## src/rtl/mem_access_if.sv

```systemverilog
// Avalon-style data bus between the load/store unit (master) and memory (slave).
interface mem_access_if;
  logic [31:0] address_o;
  logic        read_o;
  logic        write_o;
  logic [3:0]  byteenable_o;
  logic [31:0] writedata_o;
  logic [31:0] readdata_i;
  logic        waitrequest_i;

  modport master (
    output address_o,
    output read_o,
    output write_o,
    output byteenable_o,
    output writedata_o,
    input  readdata_i,
    input  waitrequest_i
  );

  modport slave (
    input  address_o,
    input  read_o,
    input  write_o,
    input  byteenable_o,
    input  writedata_o,
    output readdata_i,
    output waitrequest_i
  );
endinterface

```

## src/rtl/mem_access.sv

```systemverilog
// Multi-cycle load/store unit: one bus access per accepted start, with wait-state timeout.
// Optional misalignment trap enabled by defining MEM_ALIGN_CHECK_EN.
module mem_access #(
  parameter int unsigned MAX_WAIT = 255
) (
  input  logic         clk,
  input  logic         rst_n,
  input  logic         start_i,
  input  logic [5:0]   opcode_i,
  input  logic [31:0]  effective_address_i,
  input  logic [31:0]  rt_i,
  output logic         stall_o,
  output logic         done_o,
  output logic [31:0]  load_data_o,
  output logic         bus_error_o,
  output logic         addr_error_o,
  mem_access_if.master bus
);

  typedef enum logic [5:0] {
    OpLb  = 6'h20,
    OpLh  = 6'h21,
    OpLw  = 6'h23,
    OpLbu = 6'h24,
    OpLhu = 6'h25,
    OpSb  = 6'h28,
    OpSh  = 6'h29,
    OpSw  = 6'h2B
  } opcode_t;

  typedef enum logic [1:0] {SzByte, SzHalf, SzWord} size_e;
  typedef enum logic [1:0] {StIdle, StAccess, StDone} state_e;

  // Counter holds completed wait cycles minus one at the point of timeout.
  localparam int unsigned CntW = (MAX_WAIT > 2) ? $clog2(MAX_WAIT) : 1;
  localparam logic [CntW-1:0] WaitLast = CntW'(MAX_WAIT - 1);

  state_e          state_q, state_d;
  logic [29:0]     addr_q, addr_d;
  logic [3:0]      be_q, be_d;
  logic [31:0]     wdata_q, wdata_d;
  size_e           size_q, size_d;
  logic            signed_q, signed_d;
  logic            load_q, load_d;
  logic [1:0]      offset_q, offset_d;
  logic [CntW-1:0] wait_cnt_q, wait_cnt_d;
  logic [31:0]     load_data_q, load_data_d;
  logic            bus_error_q, bus_error_d;
`ifdef MEM_ALIGN_CHECK_EN
  logic            addr_error_q, addr_error_d;
  logic            dec_misalign;
`endif

  logic        dec_mem;
  logic        dec_load;
  logic        dec_signed;
  size_e       dec_size;
  logic [3:0]  dec_be;
  logic [31:0] dec_wdata;

  always_comb begin
    dec_mem    = 1'b1;
    dec_load   = 1'b0;
    dec_signed = 1'b0;
    dec_size   = SzWord;
    case (opcode_i)
      OpLb:    begin dec_load = 1'b1; dec_signed = 1'b1; dec_size = SzByte; end
      OpLh:    begin dec_load = 1'b1; dec_signed = 1'b1; dec_size = SzHalf; end
      OpLw:    begin dec_load = 1'b1; dec_size = SzWord; end
      OpLbu:   begin dec_load = 1'b1; dec_size = SzByte; end
      OpLhu:   begin dec_load = 1'b1; dec_size = SzHalf; end
      OpSb:    dec_size = SzByte;
      OpSh:    dec_size = SzHalf;
      OpSw:    dec_size = SzWord;
      default: dec_mem = 1'b0;
    endcase

    case (dec_size)
      SzByte: begin
        dec_be    = 4'b0001 << effective_address_i[1:0];
        dec_wdata = {4{rt_i[7:0]}};
      end
      SzHalf: begin
        dec_be    = effective_address_i[1] ? 4'b1100 : 4'b0011;
        dec_wdata = {2{rt_i[15:0]}};
      end
      default: begin
        dec_be    = 4'b1111;
        dec_wdata = rt_i;
      end
    endcase
`ifdef MEM_ALIGN_CHECK_EN
    dec_misalign = ((dec_size == SzHalf) && effective_address_i[0]) ||
                   ((dec_size == SzWord) && (effective_address_i[1:0] != 2'b00));
`endif
  end

  logic [7:0]  lane_byte;
  logic [15:0] lane_half;
  logic [31:0] load_ext;

  always_comb begin
    case (offset_q)
      2'd0:    lane_byte = bus.readdata_i[7:0];
      2'd1:    lane_byte = bus.readdata_i[15:8];
      2'd2:    lane_byte = bus.readdata_i[23:16];
      default: lane_byte = bus.readdata_i[31:24];
    endcase
    lane_half = offset_q[1] ? bus.readdata_i[31:16] : bus.readdata_i[15:0];
    case (size_q)
      SzByte:  load_ext = signed_q ? {{24{lane_byte[7]}}, lane_byte} : {24'h0, lane_byte};
      SzHalf:  load_ext = signed_q ? {{16{lane_half[15]}}, lane_half} : {16'h0, lane_half};
      default: load_ext = bus.readdata_i;
    endcase
  end

  always_comb begin
    state_d      = state_q;
    addr_d       = addr_q;
    be_d         = be_q;
    wdata_d      = wdata_q;
    size_d       = size_q;
    signed_d     = signed_q;
    load_d       = load_q;
    offset_d     = offset_q;
    wait_cnt_d   = wait_cnt_q;
    load_data_d  = load_data_q;
    bus_error_d  = bus_error_q;
`ifdef MEM_ALIGN_CHECK_EN
    addr_error_d = addr_error_q;
`endif
    stall_o      = 1'b0;

    case (state_q)
      StIdle: begin
        if (start_i && dec_mem) begin
          stall_o     = 1'b1;
          addr_d      = effective_address_i[31:2];
          be_d        = dec_be;
          wdata_d     = dec_wdata;
          size_d      = dec_size;
          signed_d    = dec_signed;
          load_d      = dec_load;
          offset_d    = effective_address_i[1:0];
          wait_cnt_d  = '0;
          bus_error_d = 1'b0;
          state_d     = StAccess;
`ifdef MEM_ALIGN_CHECK_EN
          addr_error_d = 1'b0;
          if (dec_misalign) begin
            // Trap without touching the bus.
            addr_error_d = 1'b1;
            state_d      = StDone;
            if (dec_load) begin
              load_data_d = 32'h0;
            end
          end
`endif
        end
      end
      StAccess: begin
        stall_o = 1'b1;
        if (!bus.waitrequest_i) begin
          state_d = StDone;
          if (load_q) begin
            load_data_d = load_ext;
          end
        end else if (wait_cnt_q == WaitLast) begin
          state_d     = StDone;
          bus_error_d = 1'b1;
          if (load_q) begin
            load_data_d = 32'h0;
          end
        end else begin
          wait_cnt_d = wait_cnt_q + CntW'(1);
        end
      end
      StDone: begin
        state_d = StIdle;
      end
      default: begin
        state_d = StIdle;
      end
    endcase
  end

  always_ff @(posedge clk or negedge rst_n) begin
    if (!rst_n) begin
      state_q     <= StIdle;
      addr_q      <= '0;
      be_q        <= '0;
      wdata_q     <= '0;
      size_q      <= SzByte;
      signed_q    <= 1'b0;
      load_q      <= 1'b0;
      offset_q    <= '0;
      wait_cnt_q  <= '0;
      load_data_q <= '0;
      bus_error_q <= 1'b0;
    end else begin
      state_q     <= state_d;
      addr_q      <= addr_d;
      be_q        <= be_d;
      wdata_q     <= wdata_d;
      size_q      <= size_d;
      signed_q    <= signed_d;
      load_q      <= load_d;
      offset_q    <= offset_d;
      wait_cnt_q  <= wait_cnt_d;
      load_data_q <= load_data_d;
      bus_error_q <= bus_error_d;
    end
  end

`ifdef MEM_ALIGN_CHECK_EN
  always_ff @(posedge clk or negedge rst_n) begin
    if (!rst_n) begin
      addr_error_q <= 1'b0;
    end else begin
      addr_error_q <= addr_error_d;
    end
  end
  assign addr_error_o = addr_error_q;
`else
  assign addr_error_o = 1'b0;
`endif

  // Strobes are decoded from state so reset removes them without waiting for a clock.
  assign bus.read_o       = (state_q == StAccess) && load_q;
  assign bus.write_o      = (state_q == StAccess) && !load_q;
  assign bus.address_o    = {addr_q, 2'b00};
  assign bus.byteenable_o = be_q;
  assign bus.writedata_o  = wdata_q;
  assign done_o           = (state_q == StDone);
  assign load_data_o      = load_data_q;
  assign bus_error_o      = bus_error_q;

endmodule

```

## src/flat_wrapper.sv

```systemverilog
// flat-port wrapper written by rule: the top's interface ports become plain ports
module mem_access_flat 
#(
  parameter int unsigned MAX_WAIT = 255
)
  (clk, rst_n, start_i, opcode_i, effective_address_i, rt_i, stall_o, done_o, load_data_o, bus_error_o, addr_error_o, bus_address_o, bus_read_o, bus_write_o, bus_byteenable_o, bus_writedata_o, bus_readdata_i, bus_waitrequest_i);
  mem_access_if bus_i ();
  input  logic clk;
  input  logic rst_n;
  input  logic start_i;
  input  logic [5:0] opcode_i;
  input  logic [31:0] effective_address_i;
  input  logic [31:0] rt_i;
  output logic stall_o;
  output logic done_o;
  output logic [31:0] load_data_o;
  output logic bus_error_o;
  output logic addr_error_o;
  output wire logic [$bits(bus_i.address_o)-1:0] bus_address_o;
  output wire logic [$bits(bus_i.read_o)-1:0] bus_read_o;
  output wire logic [$bits(bus_i.write_o)-1:0] bus_write_o;
  output wire logic [$bits(bus_i.byteenable_o)-1:0] bus_byteenable_o;
  output wire logic [$bits(bus_i.writedata_o)-1:0] bus_writedata_o;
  input wire logic [$bits(bus_i.readdata_i)-1:0] bus_readdata_i;
  input wire logic [$bits(bus_i.waitrequest_i)-1:0] bus_waitrequest_i;
  assign bus_address_o = bus_i.address_o;
  assign bus_read_o = bus_i.read_o;
  assign bus_write_o = bus_i.write_o;
  assign bus_byteenable_o = bus_i.byteenable_o;
  assign bus_writedata_o = bus_i.writedata_o;
  assign bus_i.readdata_i = bus_readdata_i;
  assign bus_i.waitrequest_i = bus_waitrequest_i;
  mem_access #(.MAX_WAIT(MAX_WAIT)) u_core (.clk(clk), .rst_n(rst_n), .start_i(start_i), .opcode_i(opcode_i), .effective_address_i(effective_address_i), .rt_i(rt_i), .stall_o(stall_o), .done_o(done_o), .load_data_o(load_data_o), .bus_error_o(bus_error_o), .addr_error_o(addr_error_o), .bus(bus_i));
endmodule
```

## config.mk

```make
export PLATFORM = asap7
export DESIGN_NAME = mem_access_flat
export DESIGN_NICKNAME = d
export VERILOG_FILES = /design/src/rtl/mem_access_if.sv /design/src/rtl/mem_access.sv /design/src/flat_wrapper.sv
export SDC_FILE = /design/constraint.sdc
export NUM_CORES = 1
export LEC_CHECK = 0
export BUFFER_PORTS_ARGS = -buffer_cell BUFx2_ASAP7_75t_R
export CORE_AREA = 0.8 0.8 14.3 14.5
export CORNER = BC
export DETAILED_ROUTE_END_ITERATION = 6
export DIE_AREA = 0 0 15.1 15.3
export PLACE_DENSITY = 0.81
export SYNTH_ARGS = -nofsm -noshare
export SYNTH_HDL_FRONTEND = slang
export SYNTH_SLANG_ARGS = --single-unit
```

## constraint.sdc

```tcl
# times in ps, capacitances in fF
create_clock -name clk -period 302 [get_ports clk]
set_clock_uncertainty 20 [all_clocks]
set_input_delay 45.3 -clock clk [delete_from_list [all_inputs] [get_ports clk]]
set_output_delay 45.3 -clock clk [all_outputs]
set_load 1 [all_outputs]
```

## asap7_excerpts/config.mk

```make
# Some lines of asap7/config.mk
# The design's config.mk overrides what is set with ?=.
export DONT_USE_CELLS          = *x1p*_ASAP7* *xp*_ASAP7*
export DONT_USE_CELLS          += SDF* ICG*
export IO_PLACER_H             ?= M4
export IO_PLACER_V             ?= M5
export MIN_ROUTING_LAYER       ?= M2
export MIN_CLK_ROUTING_LAYER   ?= M4
export MAX_ROUTING_LAYER       ?= M7
```

## asap7_excerpts/tech.lef

```lef
# Some lines of asap7/lef/asap7_tech_1x_201209.lef
LAYER M2
  TYPE ROUTING ;
  DIRECTION HORIZONTAL ;
  WIDTH 0.018 ;
  PITCH 0.045 0.036 ;
END M2
LAYER M3
  TYPE ROUTING ;
  DIRECTION VERTICAL ;
  PITCH 0.036 ;
  WIDTH 0.018 ;
END M3
LAYER M4
  TYPE ROUTING ;
  DIRECTION HORIZONTAL ;
  PITCH 0.048 ;
  WIDTH 0.024 ;
END M4
LAYER M5
  TYPE ROUTING ;
  DIRECTION VERTICAL ;
  PITCH 0.048 ;
  WIDTH 0.024 ;
END M5
LAYER M6
  TYPE ROUTING ;
  DIRECTION HORIZONTAL ;
  PITCH 0.064 ;
  WIDTH 0.032 ;
END M6
LAYER M7
  TYPE ROUTING ;
  DIRECTION VERTICAL ;
  PITCH 0.064 ;
  WIDTH 0.032 ;
  TYPE ROUTING ;
  DIRECTION VERTICAL ;
END M7
# Some lines of asap7/lef/asap7sc7p5t_28_R_1x_220121a.lef
SITE asap7sc7p5t
  CLASS CORE ;
  SIZE 0.054 BY 0.270 ;
END asap7sc7p5t
```

## asap7_excerpts/setRC.tcl

```tcl
# Some lines of asap7/setRC.tcl
# kohm/um and fF/um, for estimates until the routed wires are extracted.
set_layer_rc -layer M2 -resistance 4.62311E-02 -capacitance 1.84542E-01
set_layer_rc -layer M3 -resistance 3.63251E-02 -capacitance 1.53955E-01
set_layer_rc -layer M4 -resistance 2.03083E-02 -capacitance 1.89434E-01
set_layer_rc -layer M5 -resistance 1.93005E-02 -capacitance 1.71593E-01
set_layer_rc -layer M6 -resistance 1.18619E-02 -capacitance 1.76146E-01
set_layer_rc -layer M7 -resistance 1.25311E-02 -capacitance 1.47030E-01
set_wire_rc -signal -resistance 3.23151E-02 -capacitance 1.73323E-01
set_wire_rc -clock -resistance 5.13971E-02 -capacitance 1.44549E-01
```

## asap7_excerpts/cells.lib

```liberty
/* Excerpt of the cell library that the flow read, with its values unchanged. It holds, for a
   selection of cell families, the type with the most instances after synthesis (run 1). It also
   covers part of the worst setup path after synthesis (run 1). Some of that path's arcs have their
   delay table, with only the index points near the path's slews and loads. Of an arc's conditions,
   only those that set its delay on the path are kept. Further tables are examples, with their first
   few index points only. Units and nominal conditions, the same in each file, are given once. Other
   cells, attributes and tables are omitted. */
/* asap7/lib/NLDM/asap7sc7p5t_INVBUF_RVT_FF_nldm_220122.lib.gz */
library (asap7sc7p5t_INVBUF_RVT_FF_nldm_211120) {
  delay_model : table_lookup;
  capacitive_load_unit (1,ff);
  leakage_power_unit : "1pW";
  time_unit : "1ps";
  voltage_unit : "1V";
  nom_temperature : 0;
  nom_voltage : 0.77;
  operating_conditions (PVT_0P77V_0C) {
    process : 1;
    temperature : 0;
    voltage : 0.77;
  }
  lu_table_template (delay_template_7x7_x1) {
    variable_1 : input_net_transition;
    variable_2 : total_output_net_capacitance;
  }
  cell (BUFx2_ASAP7_75t_R) {
    area : 0.0729;
    pin (Y) {
      direction : output;
      function : "A";
      timing () {
        related_pin : "A";
        timing_sense : positive_unate;
        timing_type : combinational;
        cell_fall (delay_template_7x7_x1) {
          index_1 ("5, 10, 20");
          index_2 ("1.44, 2.88, 5.76, 11.52");
          values ( \
            "13.3951, 15.6055, 19.421, 26.363", \
            "15.033, 17.2451, 21.0313, 27.9712", \
            "18.1586, 20.3794, 24.1683, 31.066" \
          );
        }
      }
    }
    pin (A) {
      direction : input;
      capacitance : 0.577042;
      rise_capacitance : 0.577042;
      fall_capacitance : 0.576706;
    }
  }
  cell (INVx1_ASAP7_75t_R) {
    area : 0.04374;
    leakage_power () {
      value : 32.6162;
    }
    pin (Y) {
      direction : output;
      function : "!A";
    }
    pin (A) {
      direction : input;
      capacitance : 0.683716;
      rise_capacitance : 0.683678;
      fall_capacitance : 0.683716;
    }
  }
}
/* asap7/lib/NLDM/asap7sc7p5t_OA_RVT_FF_nldm_211120.lib.gz */
library (asap7sc7p5t_OA_RVT_FF_nldm_211120) {
  lu_table_template (delay_template_7x7_x1) {
    variable_1 : input_net_transition;
    variable_2 : total_output_net_capacitance;
  }
  cell (OAI22x1_ASAP7_75t_R) {
    area : 0.1458;
    pin (Y) {
      direction : output;
      function : "(!A1 * !A2) + (!B1 * !B2)";
      timing () {
        related_pin : "B2";
        timing_sense : negative_unate;
        timing_type : combinational;
        when : "(A1 * A2 * !B1)";
        cell_rise (delay_template_7x7_x1) {
          index_1 ("10, 20");
          index_2 ("0.72, 1.44");
          values ( \
            "10.5679, 12.4544", \
            "13.3828, 15.5821" \
          );
        }
      }
    }
    pin (A1) {
      direction : input;
      capacitance : 1.19764;
      rise_capacitance : 1.18129;
      fall_capacitance : 1.19764;
    }
    pin (A2) {
      direction : input;
      capacitance : 1.33519;
      rise_capacitance : 1.33519;
      fall_capacitance : 1.33423;
    }
    pin (B1) {
      direction : input;
      capacitance : 1.10439;
      rise_capacitance : 1.10301;
      fall_capacitance : 1.10439;
    }
    pin (B2) {
      direction : input;
      capacitance : 1.24926;
      rise_capacitance : 1.24926;
      fall_capacitance : 1.23281;
    }
  }
}
/* asap7/lib/NLDM/asap7sc7p5t_SIMPLE_RVT_FF_nldm_211120.lib.gz */
library (asap7sc7p5t_SIMPLE_RVT_FF_nldm_250407) {
  lu_table_template (delay_template_7x7) {
    variable_1 : input_net_transition;
    variable_2 : total_output_net_capacitance;
  }
  cell (AND3x1_ASAP7_75t_R) {
    area : 0.08748;
    cell_leakage_power : 64.4823;
    leakage_power () {
      value : 64.4823;
    }
    pin (Y) {
      direction : output;
      function : "(A * B * C)";
    }
    pin (A) {
      direction : input;
      capacitance : 0.653322;
      rise_capacitance : 0.652422;
      fall_capacitance : 0.653322;
    }
    pin (B) {
      direction : input;
      capacitance : 0.612447;
      rise_capacitance : 0.612447;
      fall_capacitance : 0.601276;
    }
    pin (C) {
      direction : input;
      capacitance : 0.645417;
      rise_capacitance : 0.645417;
      fall_capacitance : 0.633478;
    }
  }
  cell (OR4x1_ASAP7_75t_R) {
    area : 0.10206;
    pin (Y) {
      direction : output;
      function : "(A) + (B) + (C) + (D)";
      timing () {
        related_pin : "C";
        timing_sense : positive_unate;
        timing_type : combinational;
        cell_fall (delay_template_7x7) {
          index_1 ("5, 10");
          index_2 ("0.72, 1.44, 2.88");
          values ( \
            "25.011, 27.8934, 32.5978", \
            "25.9044, 28.7735, 33.4832" \
          );
        }
      }
    }
    pin (A) {
      direction : input;
      capacitance : 0.65693;
      rise_capacitance : 0.65693;
      fall_capacitance : 0.65538;
    }
    pin (B) {
      direction : input;
      capacitance : 0.613645;
      rise_capacitance : 0.602144;
      fall_capacitance : 0.613645;
    }
    pin (C) {
      direction : input;
      capacitance : 0.612334;
      rise_capacitance : 0.599666;
      fall_capacitance : 0.612334;
    }
    pin (D) {
      direction : input;
      capacitance : 0.630443;
      rise_capacitance : 0.61667;
      fall_capacitance : 0.630443;
    }
  }
}
/* asap7/lib/NLDM/asap7sc7p5t_SEQ_RVT_FF_nldm_220123.lib */
library (asap7sc7p5t_SEQ_RVT_FF_nldm_220123) {
  lu_table_template (delay_template_7x7) {
    variable_1 : input_net_transition;
    variable_2 : total_output_net_capacitance;
  }
  power_lut_template (passive_power_template_7x1) {
    variable_1 : input_transition_time;
  }
  cell (DFFASRHQNx1_ASAP7_75t_R) {
    area : 0.37908;
    leakage_power () {
      value : 190.671;
    }
    pin (QN) {
      direction : output;
      function : "IQN";
      timing () {
        related_pin : "CLK";
        timing_sense : non_unate;
        timing_type : rising_edge;
        cell_fall (delay_template_7x7) {
          index_1 ("5, 10");
          index_2 ("2.88, 5.76");
          values ( \
            "46.7566, 56.3899", \
            "48.2945, 57.9249" \
          );
        }
      }
    }
    pin (CLK) {
      direction : input;
      capacitance : 0.503152;
      rise_capacitance : 0.503152;
      fall_capacitance : 0.502958;
      internal_power () {
        when : "(!D * !RESETN * !SETN * !QN)";
        rise_power (passive_power_template_7x1) {
          index_1 ("5, 10");
          values ( \
            "0.3345, 0.32966" \
          );
        }
      }
    }
    pin (D) {
      direction : input;
      capacitance : 0.623429;
      rise_capacitance : 0.623429;
      fall_capacitance : 0.620511;
    }
    pin (RESETN) {
      direction : input;
      capacitance : 0.802909;
      rise_capacitance : 0.802909;
      fall_capacitance : 0.800303;
    }
    pin (SETN) {
      direction : input;
      capacitance : 1.16446;
      rise_capacitance : 1.16211;
      fall_capacitance : 1.16446;
    }
    ff (IQN,IQNN) {
      clear : "!SETN";
      clocked_on : "CLK";
      next_state : "!D";
      preset : "!RESETN";
    }
  }
}
```

Use of the excerpt's cells after synthesis (run 1)
cells by type
  library cell      count  area of all instances (um2)
  INVx1             135    5.905
  DFFASRHQNx1       115    43.594
  AND3x1            68     5.949
  BUFx2             41     2.989
  OAI22x1           22     3.208
  OR4x1             7      0.714
  other types (28)  325    33.621
  total             713    95.980

Slew, load and delay along the worst setup path after synthesis (run 1)
Ideal clock, no wire load.

start of the path
  path type = reg2reg
  clock arrival at the launching flip-flop = 0.0 ps

arcs
  library cell  arc        edges         slew at the input (ps)  fanout  load capacitance (fF)  cell delay (ps)
  DFFASRHQNx1   CLK to QN  rise to fall  0.0                     5       4.19                   49.6
  BUFx6f        A to Y     fall to fall  33.0                    10      6.45                   21.4
  BUFx2         A to Y     fall to fall  9.8                     10      5.01                   20.0
  OA211x2       C to Y     fall to fall  15.5                    1       0.61                   28.8
  OR4x1         C to Y     fall to fall  9.2                     1       0.44                   24.6
  OA211x2       C to Y     fall to fall  8.5                     1       1.23                   27.8
  OAI22x1       B2 to Y    fall to rise  10.7                    1       0.62                   10.5

end of the path
  arrival time = 182.7 ps
  data required time = 266.5 ps
  slack = 83.9 ps

==> run_results.csv, run 1 <==
group,metric,value,unit
run_status,run_status,"finished, final reports clean",
synthesis,ys_warn_count,1,
synthesis,synth_top_area_frac,0.4542,
setup_path,required,237,ps
synthesis,synth_area_per_cell,0.1346,um2
timing,fmax,3563,MHz
pwr,power_density,17310,nW/um2
floorplanning,placementRows,50,
detailed_routing,wl_m3,1.296,mm
timing,fin_crit,280.7,ps
synthesis,synth_compound_area_frac,0.2623,
timing,setup_viol,0,
floorplanning,die_h,15.30,um
detailed_routing,drt-initial-drc-count,220,
setup_path,cp.arrival,215,ps
synthesis,syn_area,95.98,um2
synthesis,synth_area_leaders,"DFFASRHQNx1, AND3x1, INVx1, AO21x1, NAND2x1",
floorplanning,design.die.area,231.0,um2
floorplanning,dieWidth,15.10,um
synthesis,synthAdderAreaFrac,0,
detailed_routing,vias,8963,
placed_design,place_ws,42.28,ps
setup_path,crit_fanout,15,
placed_design,io_buffers,208,
detailed_routing,detail_route.wirelength,2.635,mm
clocking,path_clk_slew,13,ps
detailed_routing,first_pass_iters,4,
setup_path,ff2ff_path_depth,5,
detailed_routing,drc,0,
setup_path,rr_startpoint,"u_core.state_q[1]",
clocking,htreeDepth,4,
cells_and_area,area_delta_synth_final,37.84,%
pwr,ir_worst_vdd,5.334,mV
cells_and_area,diodes,0,
clocking,numCtsBuffers,17,
synthesis,ys_ff_latch,115,
worst_hold_path,min_path_type,"in2async",
setup_path,r2r_end,"u_core.load_data_o[15]",
grt,grt_pass1_vias,8286,
clocking,insertion_delay,62,ps
clocking,root_buffer,"BUFx4",
synthesis,synth_comb_area_leader,"compound AO/OA/AOI/OAI gates",
grt,grt_overflow,0,
timing,hold_viol,0,
clocking,cts-resized-gates,0,
setup_path,crit_path_end,"stall_o",
placed_design,hpwl,1.767,mm
synthesis,synthCells,713,
synthesis,synth_simple_gate_area_frac,0.1756,
pwr,leakage,64.95,nW
timing,fin_crit_sh,0.9293,
synthesis,synth-seq-area-share,0.4542,
synthesis,synth_xor_area_frac,0,
detailed_routing,wl_per_cell,2.065,um
timing,rsz0062_at_grt,"false",
timing,holdWs,1.901,ps
clocking,clock_path_buffers,2,
grt,track_usage,0.1398,
floorplanning,ios,212,
timing,worstMarginPinSlew,111.4,ps
placed_design,gp_congestion,0.6049,
clocking,cts_tree,"built",
setup_path,end_kind,"primary output",
timing,fin_ws,21.34,ps
cells_and_area,num-fill-cells,861,
setup_path,cp-start-kind,"register",
flow_run,drv_cap,0,
clocking,cts_setup_buffers,0,
timing,slew_headroom,0.6520,
cells_and_area,layout.nets,1269,
cells_and_area,drive_gt1_frac,0.4133,
clocking,clkSinkCount,115,
setup_path,startpoint,"u_core.state_q[0]",
detailed_routing,m4WireLength,415,um
detailed_routing,ant_nets,0,
grt,grt_max_degree,39,
synthesis,yosysTopAreaCell,"DFFASRHQNx1",
detailed_routing,detail_route.wirelength.m2,823,um
setup_path,ff2ff_setup_slack,42,ps
timing,fin_tns_setup,0,ps
floorplanning,core-area,181.5,um2
grt,grt_pass1_wl,4.106,mm
setup_path,setup.worst_path.class,"reg2out",
detailed_routing,via_per_inst,7.024,
floorplanning,start_util,0.5288,
synthesis,synth_cell_types,34,
timing,finalMaxSlewViolations,0,
pwr,power,0.002291,W
## per-stage QoR
step / util / instance area, um2 / instances
after floorplan: - / 101.1 / 829
after global placement: 0.6419 / 116.5 / 1100
after detailed placement: 0.6419 / 116.5 / 1100
after CTS: 0.7284 / 132.2 / 1275
after global routing: 0.7288 / 132.3 / 1276
final: 0.7288 / 132.3 / 1276
## worst min path at each step
stage | from | slack [ps] | endpoint | cells after the start
after floorplan | rst_n | 8 | u_core.addr_q[0] | 0
after global placement | u_core.load_data_o[4] | 19 | u_core.load_data_o[4] | 1
after detailed placement | u_core.load_data_o[21] | 18 | u_core.load_data_o[21] | 1
after CTS | bus_readdata_i[15] | 0.5 | u_core.load_data_o[15] | 4
after global routing | bus_readdata_i[5] | 0.05 | u_core.load_data_o[5] | 3
final | rst_n | 2 | u_core.bus.writedata_o[4] | 3
## flip-flops by register name, indices dropped and copies added (netlist names)
signal,cells
u_core.addr_q,30
u_core.size_q,2
u_core.offset_q,2
u_core.bus_error_o,1
u_core.wait_cnt_q,8
u_core.signed_q,1
u_core.bus.writedata_o,32
u_core.bus.byteenable_o,4
u_core.load_q,1
u_core.state_q,2
u_core.load_data_o,32
## area by class of cell
class | instances | area, um2 | area share
clock buffers | 17 | 3.368 | 0.02546
clock inverters | 15 | 1.910 | 0.01444
inverters | 135 | 5.905 | 0.04463
multi-input cells | 406 | 42.09 | 0.3182
flip-flops and latches | 115 | 43.59 | 0.3295
well taps | 100 | 2.916 | 0.02204
tie cells | 118 | 5.161 | 0.03901
repair buffers | 370 | 27.35 | 0.2067
## kinds of logic (layout without fill, tap and decap cells)
| family | Yosys count | count (layout) |
|---|---|---|
| other cells | 2 | 118 |
| simple gates | 186 | 186 |
| flops | 115 | 115 |
| compound gates | 220 | 220 |
| buf+inv | 190 | 537 |
## timing repair
item	CTS	global route
hold endpoints to repair	126	1
hold buffers	143	1
setup endpoints to repair	0	0
## cell usage in the layout, fill, tap and decap left out, types with 2 or more instances in the layout
cell	netlist	final
OA21x2	15	15
NAND2x1	60	59
BUFx10	0	16
AOI211x1	2	2
OR5x1	2	2
TIEHIx1	1	115
OAI22x1	22	22
OAI21x1	4	4
INVx1	135	135
AO21x2	2	2
AO21x1	66	66
OR3x1	18	18
INVx4	0	4
AND2x2	13	13
NOR2x1	7	7
AO32x1	5	5
OA211x2	38	38
AND4x1	2	2
DFFASRHQNx1	115	115
BUFx6f	2	2
INVx5	0	8
TIELOx1	1	3
OR4x1	7	7
AND3x1	68	68
AOI21x1	29	29
OR2x2	5	5
AO221x1	6	6
AO221x2	8	8
AOI22x1	5	5
BUFx3	11	16
BUFx2	41	352
AO22x1	18	18
## synth_stat cells
library cell,count
OAI22x1,22
BUFx2,41
INVx1,135
BUFx3,11
AO22x1,18
BUFx4f,1
AO21x1,66
NAND3x1,1
AO21x2,2
OR2x2,5
AND5x2,1
AO32x1,5
NOR3x1,1
DFFASRHQNx1,115
AOI211x1,2
AO221x2,8
NOR2x1,7
OR3x4,1
TIELOx1,1
OA211x2,38
AND4x1,2
BUFx6f,2
OR4x1,7
TIEHIx1,1
OR3x1,18
AND3x1,68
AO221x1,6
OA21x2,15
OAI21x1,4
AOI22x1,5
OR5x1,2
AOI21x1,29
NAND2x1,60
AND2x2,13
## worst max-delay path, stage by stage (launching register included)
cell,delay [ps]
DFFASRHQNx1,62
AND5x2,52
AO21x1,20
BUFx2,14
## where the power goes
part	internal, W	switching, W	leakage, nW
clock network	0.000349	0.000300	4.38
logic	0.000429	0.000398	47.5
registers	0.000711	0.000104	13.0
## routing by layer
layer | part of all wire | global-route usage | up-vias
M1 | - | - | 3199
M2 | 0.31 | 0.2997 | 4741
M3 | 0.49 | 0.2845 | 901
M4 | 0.16 | 0.05684 | 122
M5 | 0.037 | 0.04586 | 0
M6 | 0 | 0 | 0
M7 | 0 | 0 | -
Power figures use the tool's default switching activity.
==> run 2: changes to the inputs <==
- ABC_AREA: unset -> 1
- CORE_AREA: 0.8 0.8 14.3 14.5 -> 0.8 0.8 14.6 14.8
- DIE_AREA: 0 0 15.1 15.3 -> 0 0 15.4 15.6
- PLACE_DENSITY: 0.81 -> 0.82
==> run 2 against run 1 <==
Effect of this change: critical path type is now reg2reg; largest power group unchanged; area after synthesis up 6.7%; die area up 4.0%; critical endpoint is now u_core.addr_q[29]; synthesized cell count up 12%; final cell count up 9.6%; largest cell class is now multi-input combinational cells; sequential power up 11%.
==> run_results.csv, run 2 <==
group,metric,value,unit
setup_path,required,330,ps
setup_path,r2r_end,"u_core.addr_q[29]",
timing,slew_headroom,0.3339,
worst_hold_path,hold_depth,5,
detailed_routing,first_pass_iters,4,
synthesis,async_flop_share,1.000,
synthesis,ys_warn_count,1,
setup_path,crit_fanout,110,
pwr,intPower,0.001691,W
detailed_routing,via_per_inst,6.512,
timing,fin_crit,287.8,ps
synthesis,ys.flop_type,"DFFASRHQNx1",
synthesis,synth.most_common_cell,"INVx1",
clocking,numCtsBuffers,17,
timing,rsz0062_at_grt,"false",
synthesis,ys_ff_latch,115,
timing,finalMaxSlewViolations,0,
detailed_routing,drt-initial-drc-count,245,
cells_and_area,drive_gt1_frac,0.4213,
setup_path,cp.arrival,316,ps
detailed_routing,drc,0,
worst_hold_path,whs_endpoint,"u_core.bus.writedata_o[17]",
setup_path,ff2ff_setup_slack,14,ps
pwr,leakage,71.43,nW
setup_path,setup.worst_path.class,"reg2reg",
clocking,htreeDepth,4,
grt,grt_max_degree,111,
floorplanning,die_h,15.60,um
clocking,clkSinkCount,115,
floorplanning,start_util,0.5402,
placed_design,io_buffers,208,
clocking,cts_setup_buffers,0,
grt,grt_pass1_vias,8578,
synthesis,synth_top_area_frac,0.4256,
detailed_routing,ant_nets,0,
synthesis,synth_area_per_cell,0.1287,um2
placed_design,gp_congestion,0.5860,
synthesis,synth-seq-area-share,0.4256,
synthesis,synth_area_leaders,"DFFASRHQNx1, NAND2x1, OAI21x1, AO21x1, OA21x2",
timing,hold_viol,0,
timing,worstMarginPinSlew,213.1,ps
clocking,ctsHoldBuffers,156,
clocking,insertion_delay,61,ps
pwr,p_clk_frac,0.251,
synthesis,synth_cell_types,29,
timing,setup_viol,0,
worst_hold_path,min_path_type,"in2reg",
synthesis,syn_area,102.4,um2
pwr,ir_worst_vdd,6.415,mV
floorplanning,core-area,189.6,um2
grt,grt_overflow,0,
pwr,switching_share,0.3607,
clocking,cts_tree,"built",
floorplanning,placementRows,51,
timing,fin_tns_setup,0,ps
placed_design,hpwl,1.694,mm
setup_path,end_kind,"register",
run_status,run_status,"finished, final reports clean",
floorplanning,dieWidth,15.40,um
cells_and_area,diodes,0,
clocking,clock_path_buffers,2,
setup_path,cp-start-kind,"register",
timing,fmax,3475,MHz
flow_run,drv_cap,0,
synthesis,synth.top_cells.by_count,"INVx1, DFFASRHQNx1, NAND2x1, AO21x1",
cells_and_area,layout.nets,1389,
clocking,root_buffer,"BUFx4",
pwr,seqPwrFrac,0.342,
detailed_routing,wl_per_cell,1.937,um
timing,fin_crit_sh,0.9530,
clocking,cts-resized-gates,0,
setup_path,rr_startpoint,"u_core.state_q[1]",
pwr,p_comb_frac,0.407,
synthesis,synthCells,796,
detailed_routing,detail_route.wirelength,2.708,mm
placed_design,place_area,123.9,um2
synthesis,yosysTopAreaCell,"DFFASRHQNx1",
worst_hold_path,hp-start,"rt_i[17]",
pwr,p_sw,0.0009543,W
cells_and_area,layout_commonest_cell,"BUFx2",
cells_and_area,layout_common_cells,"BUFx2, INVx1, DFFASRHQNx1, TIEHIx1, NAND2x1",
grt,grt_pass1_wl,4.229,mm
pwr,power_density,18660,nW/um2
cells_and_area,area_delta_synth_final,38.42,%
floorplanning,ios,212,
clocking,path_clk_slew,11,ps
setup_path,ff2ff_path_depth,6,
cells_and_area,fin_area,141.8,um2
detailed_routing,vias,9104,
floorplanning,design.die.area,240.2,um2
grt,track_usage,0.1354,
[run 2: cell count changes in the layout (fill, tap and decap cells not counted), moves of 21 or more]
cell | previous run | this run
NOR2x1 | 7 | 45
AND2x2 | 13 | 34
AOI21x1 | 29 | 58
AND3x1 | 68 | 13
OAI22x1 | 22 | 0
OA21x2 | 15 | 68
BUFx2 | 352 | 383
NAND2x1 | 59 | 105
OAI21x1 | 4 | 68
OA211x2 | 38 | 0
[run 2: critical path, stage by stage, from the launching register on]
cell and delay, ps:
DFFASRHQNx1 57, AND2x2 25, NAND3x2 14, BUFx24 26
NAND2x1 34, OA21x2 20, BUFx2 14
[run 2: power groups by stage]
stage | sequential, W | combinational, W | clock, W
floorplan | 0.000889 | 0.000726 | 0
global placement | 0.000911 | 0.000987 | 0
detailed placement | 0.000911 | 0.000998 | 0
CTS | 0.000902 | 0.00106 | 0.000668
global route | 0.000915 | 0.00113 | 0.000686
finish | 0.000906 | 0.00108 | 0.000664
[run 2: layer usage]
layer  global-route usage  wire, um  part of all wire
M2                 0.2921       860              0.32
M3                 0.2827      1391              0.51
M4                0.05574       367              0.14
M5                0.03192        89             0.033
M6                      0         0                 0
M7                      0         0                 0
[run 2: per-stage QoR]
step	util	power (W)	hold slack, ps	instances	worst slack (ps)
finish	0.7477	0.002645	0.7167	1398	14.20
global route	0.7477	0.002727	0.01019	1398	11.39
CTS	0.7408	0.002626	0.001422	1380	20.63
detailed placement	0.6534	0.001909	18.16	1192	50.87
global placement	0.6534	0.001897	17.92	1192	53.97
floorplan	-	0.001615	8.397	912	73.89
[run 2: final cells by class]
type,count,area [um2]
sequential,115,43.59
multi-input combinational,494,48.90
clock buffer,20,3.849
tap,102,2.974
inverter,139,6.240
tie,118,5.161
fill,863,47.84
clock inverter,12,1.341
timing repair buffer,398,29.71
[run 2: worst max-delay path by stage]
stage | from | endpoint | cells after the start
after floorplan | u_core.state_q[1] | stall_o | 5
after global placement | u_core.offset_q[1] | u_core.load_data_o[7] | 6
after detailed placement | u_core.offset_q[1] | u_core.load_data_o[7] | 6
after CTS | u_core.state_q[1] | stall_o | 5
after global routing | u_core.state_q[1] | stall_o | 5
final | u_core.state_q[1] | u_core.addr_q[29] | 6
[run 2: kinds of logic after synthesis]
family	synth area share
compound gates	0.2838
simple gates	0.1859
xor+xnor	0.006406
buf+inv	0.09737
other cells	0.0008541
flops	0.4256
==> run 3: changes to the inputs <==
- CORE_AREA: 0.8 0.8 14.6 14.8 -> 0.8 0.8 14.5 14.7
- CTS_BUF_LIST: unset -> BUFx8_ASAP7_75t_R
- DIE_AREA: 0 0 15.4 15.6 -> 0 0 15.3 15.5
- PLACE_DENSITY: 0.82 -> 0.83
==> run 3 against run 2 <==
Effect of this change: first-iteration DRC count is 30% lower; maximum frequency is 6.4% higher; via count is 11% lower; largest power group unchanged.
==> run_results.csv, run 3 (synthesis results as in run 2) <==
group,metric,value,unit
detailed_routing,drt-initial-drc-count,172,
detailed_routing,first_pass_iters,3,
cells_and_area,stdcell_count,1268,
floorplanning,placementRows,51,
detailed_routing,wl_per_cell,1.802,um
placed_design,gp_congestion,0.5775,
clocking,cts_setup_buffers,0,
floorplanning,design.die.area,237.2,um2
pwr,power,0.002453,W
setup_path,cp.arrival,205,ps
cells_and_area,num-fill-cells,983,
timing,slew_headroom,0.5869,
placed_design,numPlacedInstances,1195,
cells_and_area,layout_commonest_cell,"BUFx2",
grt,grt_overflow,0,
grt,track_usage,0.1201,
worst_hold_path,min_path_type,"in2reg",
clocking,clkSinkCount,115,
placed_design,hpwl,1.718,mm
cells_and_area,drive_gt1_frac,0.3559,
timing,fin_crit_sh,0.8956,
pwr,ir_worst_vdd,5.254,mV
floorplanning,ios,212,
pwr,leakage,64.63,nW
detailed_routing,ant_nets,0,
grt,grt_pass1_wl,3.666,mm
timing,fmax,3697,MHz
timing,fin_crit,270.5,ps
setup_path,crit_fanout,13,
floorplanning,core-area,188.1,um2
timing,finalMaxSlewViolations,0,
setup_path,end_kind,"primary output",
clocking,numCtsBuffers,17,
clocking,cts_tree,"built",
worst_hold_path,hold_depth,4,
run_status,run_status,"finished, final reports clean",
placed_design,io_buffers,208,
clocking,path_clk_slew,12,ps
clocking,insertion_delay,46,ps
grt,grt_max_degree,39,
clocking,root_buffer,"BUFx8",
timing,hold_viol,0,
setup_path,required,237,ps
detailed_routing,drc,0,
detailed_routing,vias,8115,
setup_path,setup.worst_path.class,"reg2out",
cells_and_area,fin_area,131.4,um2
pwr,power_density,18670,nW/um2
cells_and_area,area_delta_synth_final,28.26,%
cells_and_area,diodes,0,
cells_and_area,layout_common_cells,"BUFx2, INVx1, DFFASRHQNx1, TIEHIx1, NAND2x1",
setup_path,cp-start-kind,"register",
clocking,htreeDepth,4,
flow_run,drv_cap,0,
detailed_routing,via_per_inst,6.400,
placed_design,place_area,124.1,um2
floorplanning,start_util,0.5444,
grt,grt_pass1_vias,7762,
timing,worstMarginPinSlew,132.2,ps
floorplanning,die_h,15.50,um
detailed_routing,detail_route.wirelength,2.285,mm
floorplanning,dieWidth,15.30,um
clocking,clock_path_buffers,2,
timing,fin_tns_setup,0,ps
timing,setup_viol,0,
timing,rsz0062_at_grt,"false",
setup_path,ff2ff_path_depth,8,
cells_and_area,layout.nets,1260,
==> run 3: cell count changes in the layout (fill, tap and decap cells not counted), moves of 5 or more <==
cell and delta:
BUFx2 -133, BUFx8 +17, BUFx10 -16, BUFx6f +5
==> run 3: what timing repair did <==
action / CTS / global route
hold buffers: 41 / 1
hold endpoints to repair: 64 / 1
resized for setup: 0 / 0
==> run 3: layer usage <==
metal,up-vias,track usage,routed length (um)
M5,0,0.04060,98
M6,0,0,0
M1,3112,-,-
M7,-,0,0
M2,4284,0.2641,757
M3,602,0.2387,1105
M4,117,0.04885,324
==> run 3: worst max-delay path: stages (launching register included) <==
cell and delay, ps:
DFFASRHQNx1 55, INVx1 24, AND3x1 52, BUFx2 25
==> run 3: cell type report <==
cell class	count	area (um2)	share of cell area
multi-input cells	494	48.90	0.3723
flip-flops and latches	115	43.59	0.3319
repair buffers	269	20.30	0.1545
inverters	139	6.240	0.04750
tie cells	118	5.161	0.03929
clock buffers	18	3.149	0.02397
well taps	102	2.974	0.02264
clock inverters	13	1.050	0.007991
==> run 3: final timing paths <==
check	startpoint	end	slack (ps)
min in group asynchronous	rst_n	u_core.load_data_o[4]	7
max in group asynchronous	rst_n	u_core.bus.byteenable_o[2]	179
hold / removal	rt_i[19]	u_core.bus.writedata_o[19]	3
hold reg to reg	u_core.bus.writedata_o[11]	u_core.bus.writedata_o[11]	18
setup reg to reg	u_core.size_q[1]	u_core.load_data_o[29]	54
setup / recovery	u_core.state_q[0]	bus_read_o	32
==> run 3: per-stage QoR <==
stage                     setup WS (ps)  hold WS (ps)  utilization
final                             31.54         2.509       0.6983
after global routing              23.08         1.172       0.6983
after CTS                         29.59       0.04543       0.6979
after detailed placement          57.33         17.97       0.6597
after global placement            58.40         17.91       0.6597
after floorplan                   73.89         8.397            -
==> run 3: where the power goes <==
| part | internal (W) | leakage [nW] | switching, W |
|---|---|---|---|
| Sequential | 0.000772 | 13.6 | 0.000128 |
| Clock | 0.000291 | 3.49 | 0.000253 |
| Combinational | 0.000500 | 47.5 | 0.000509 |
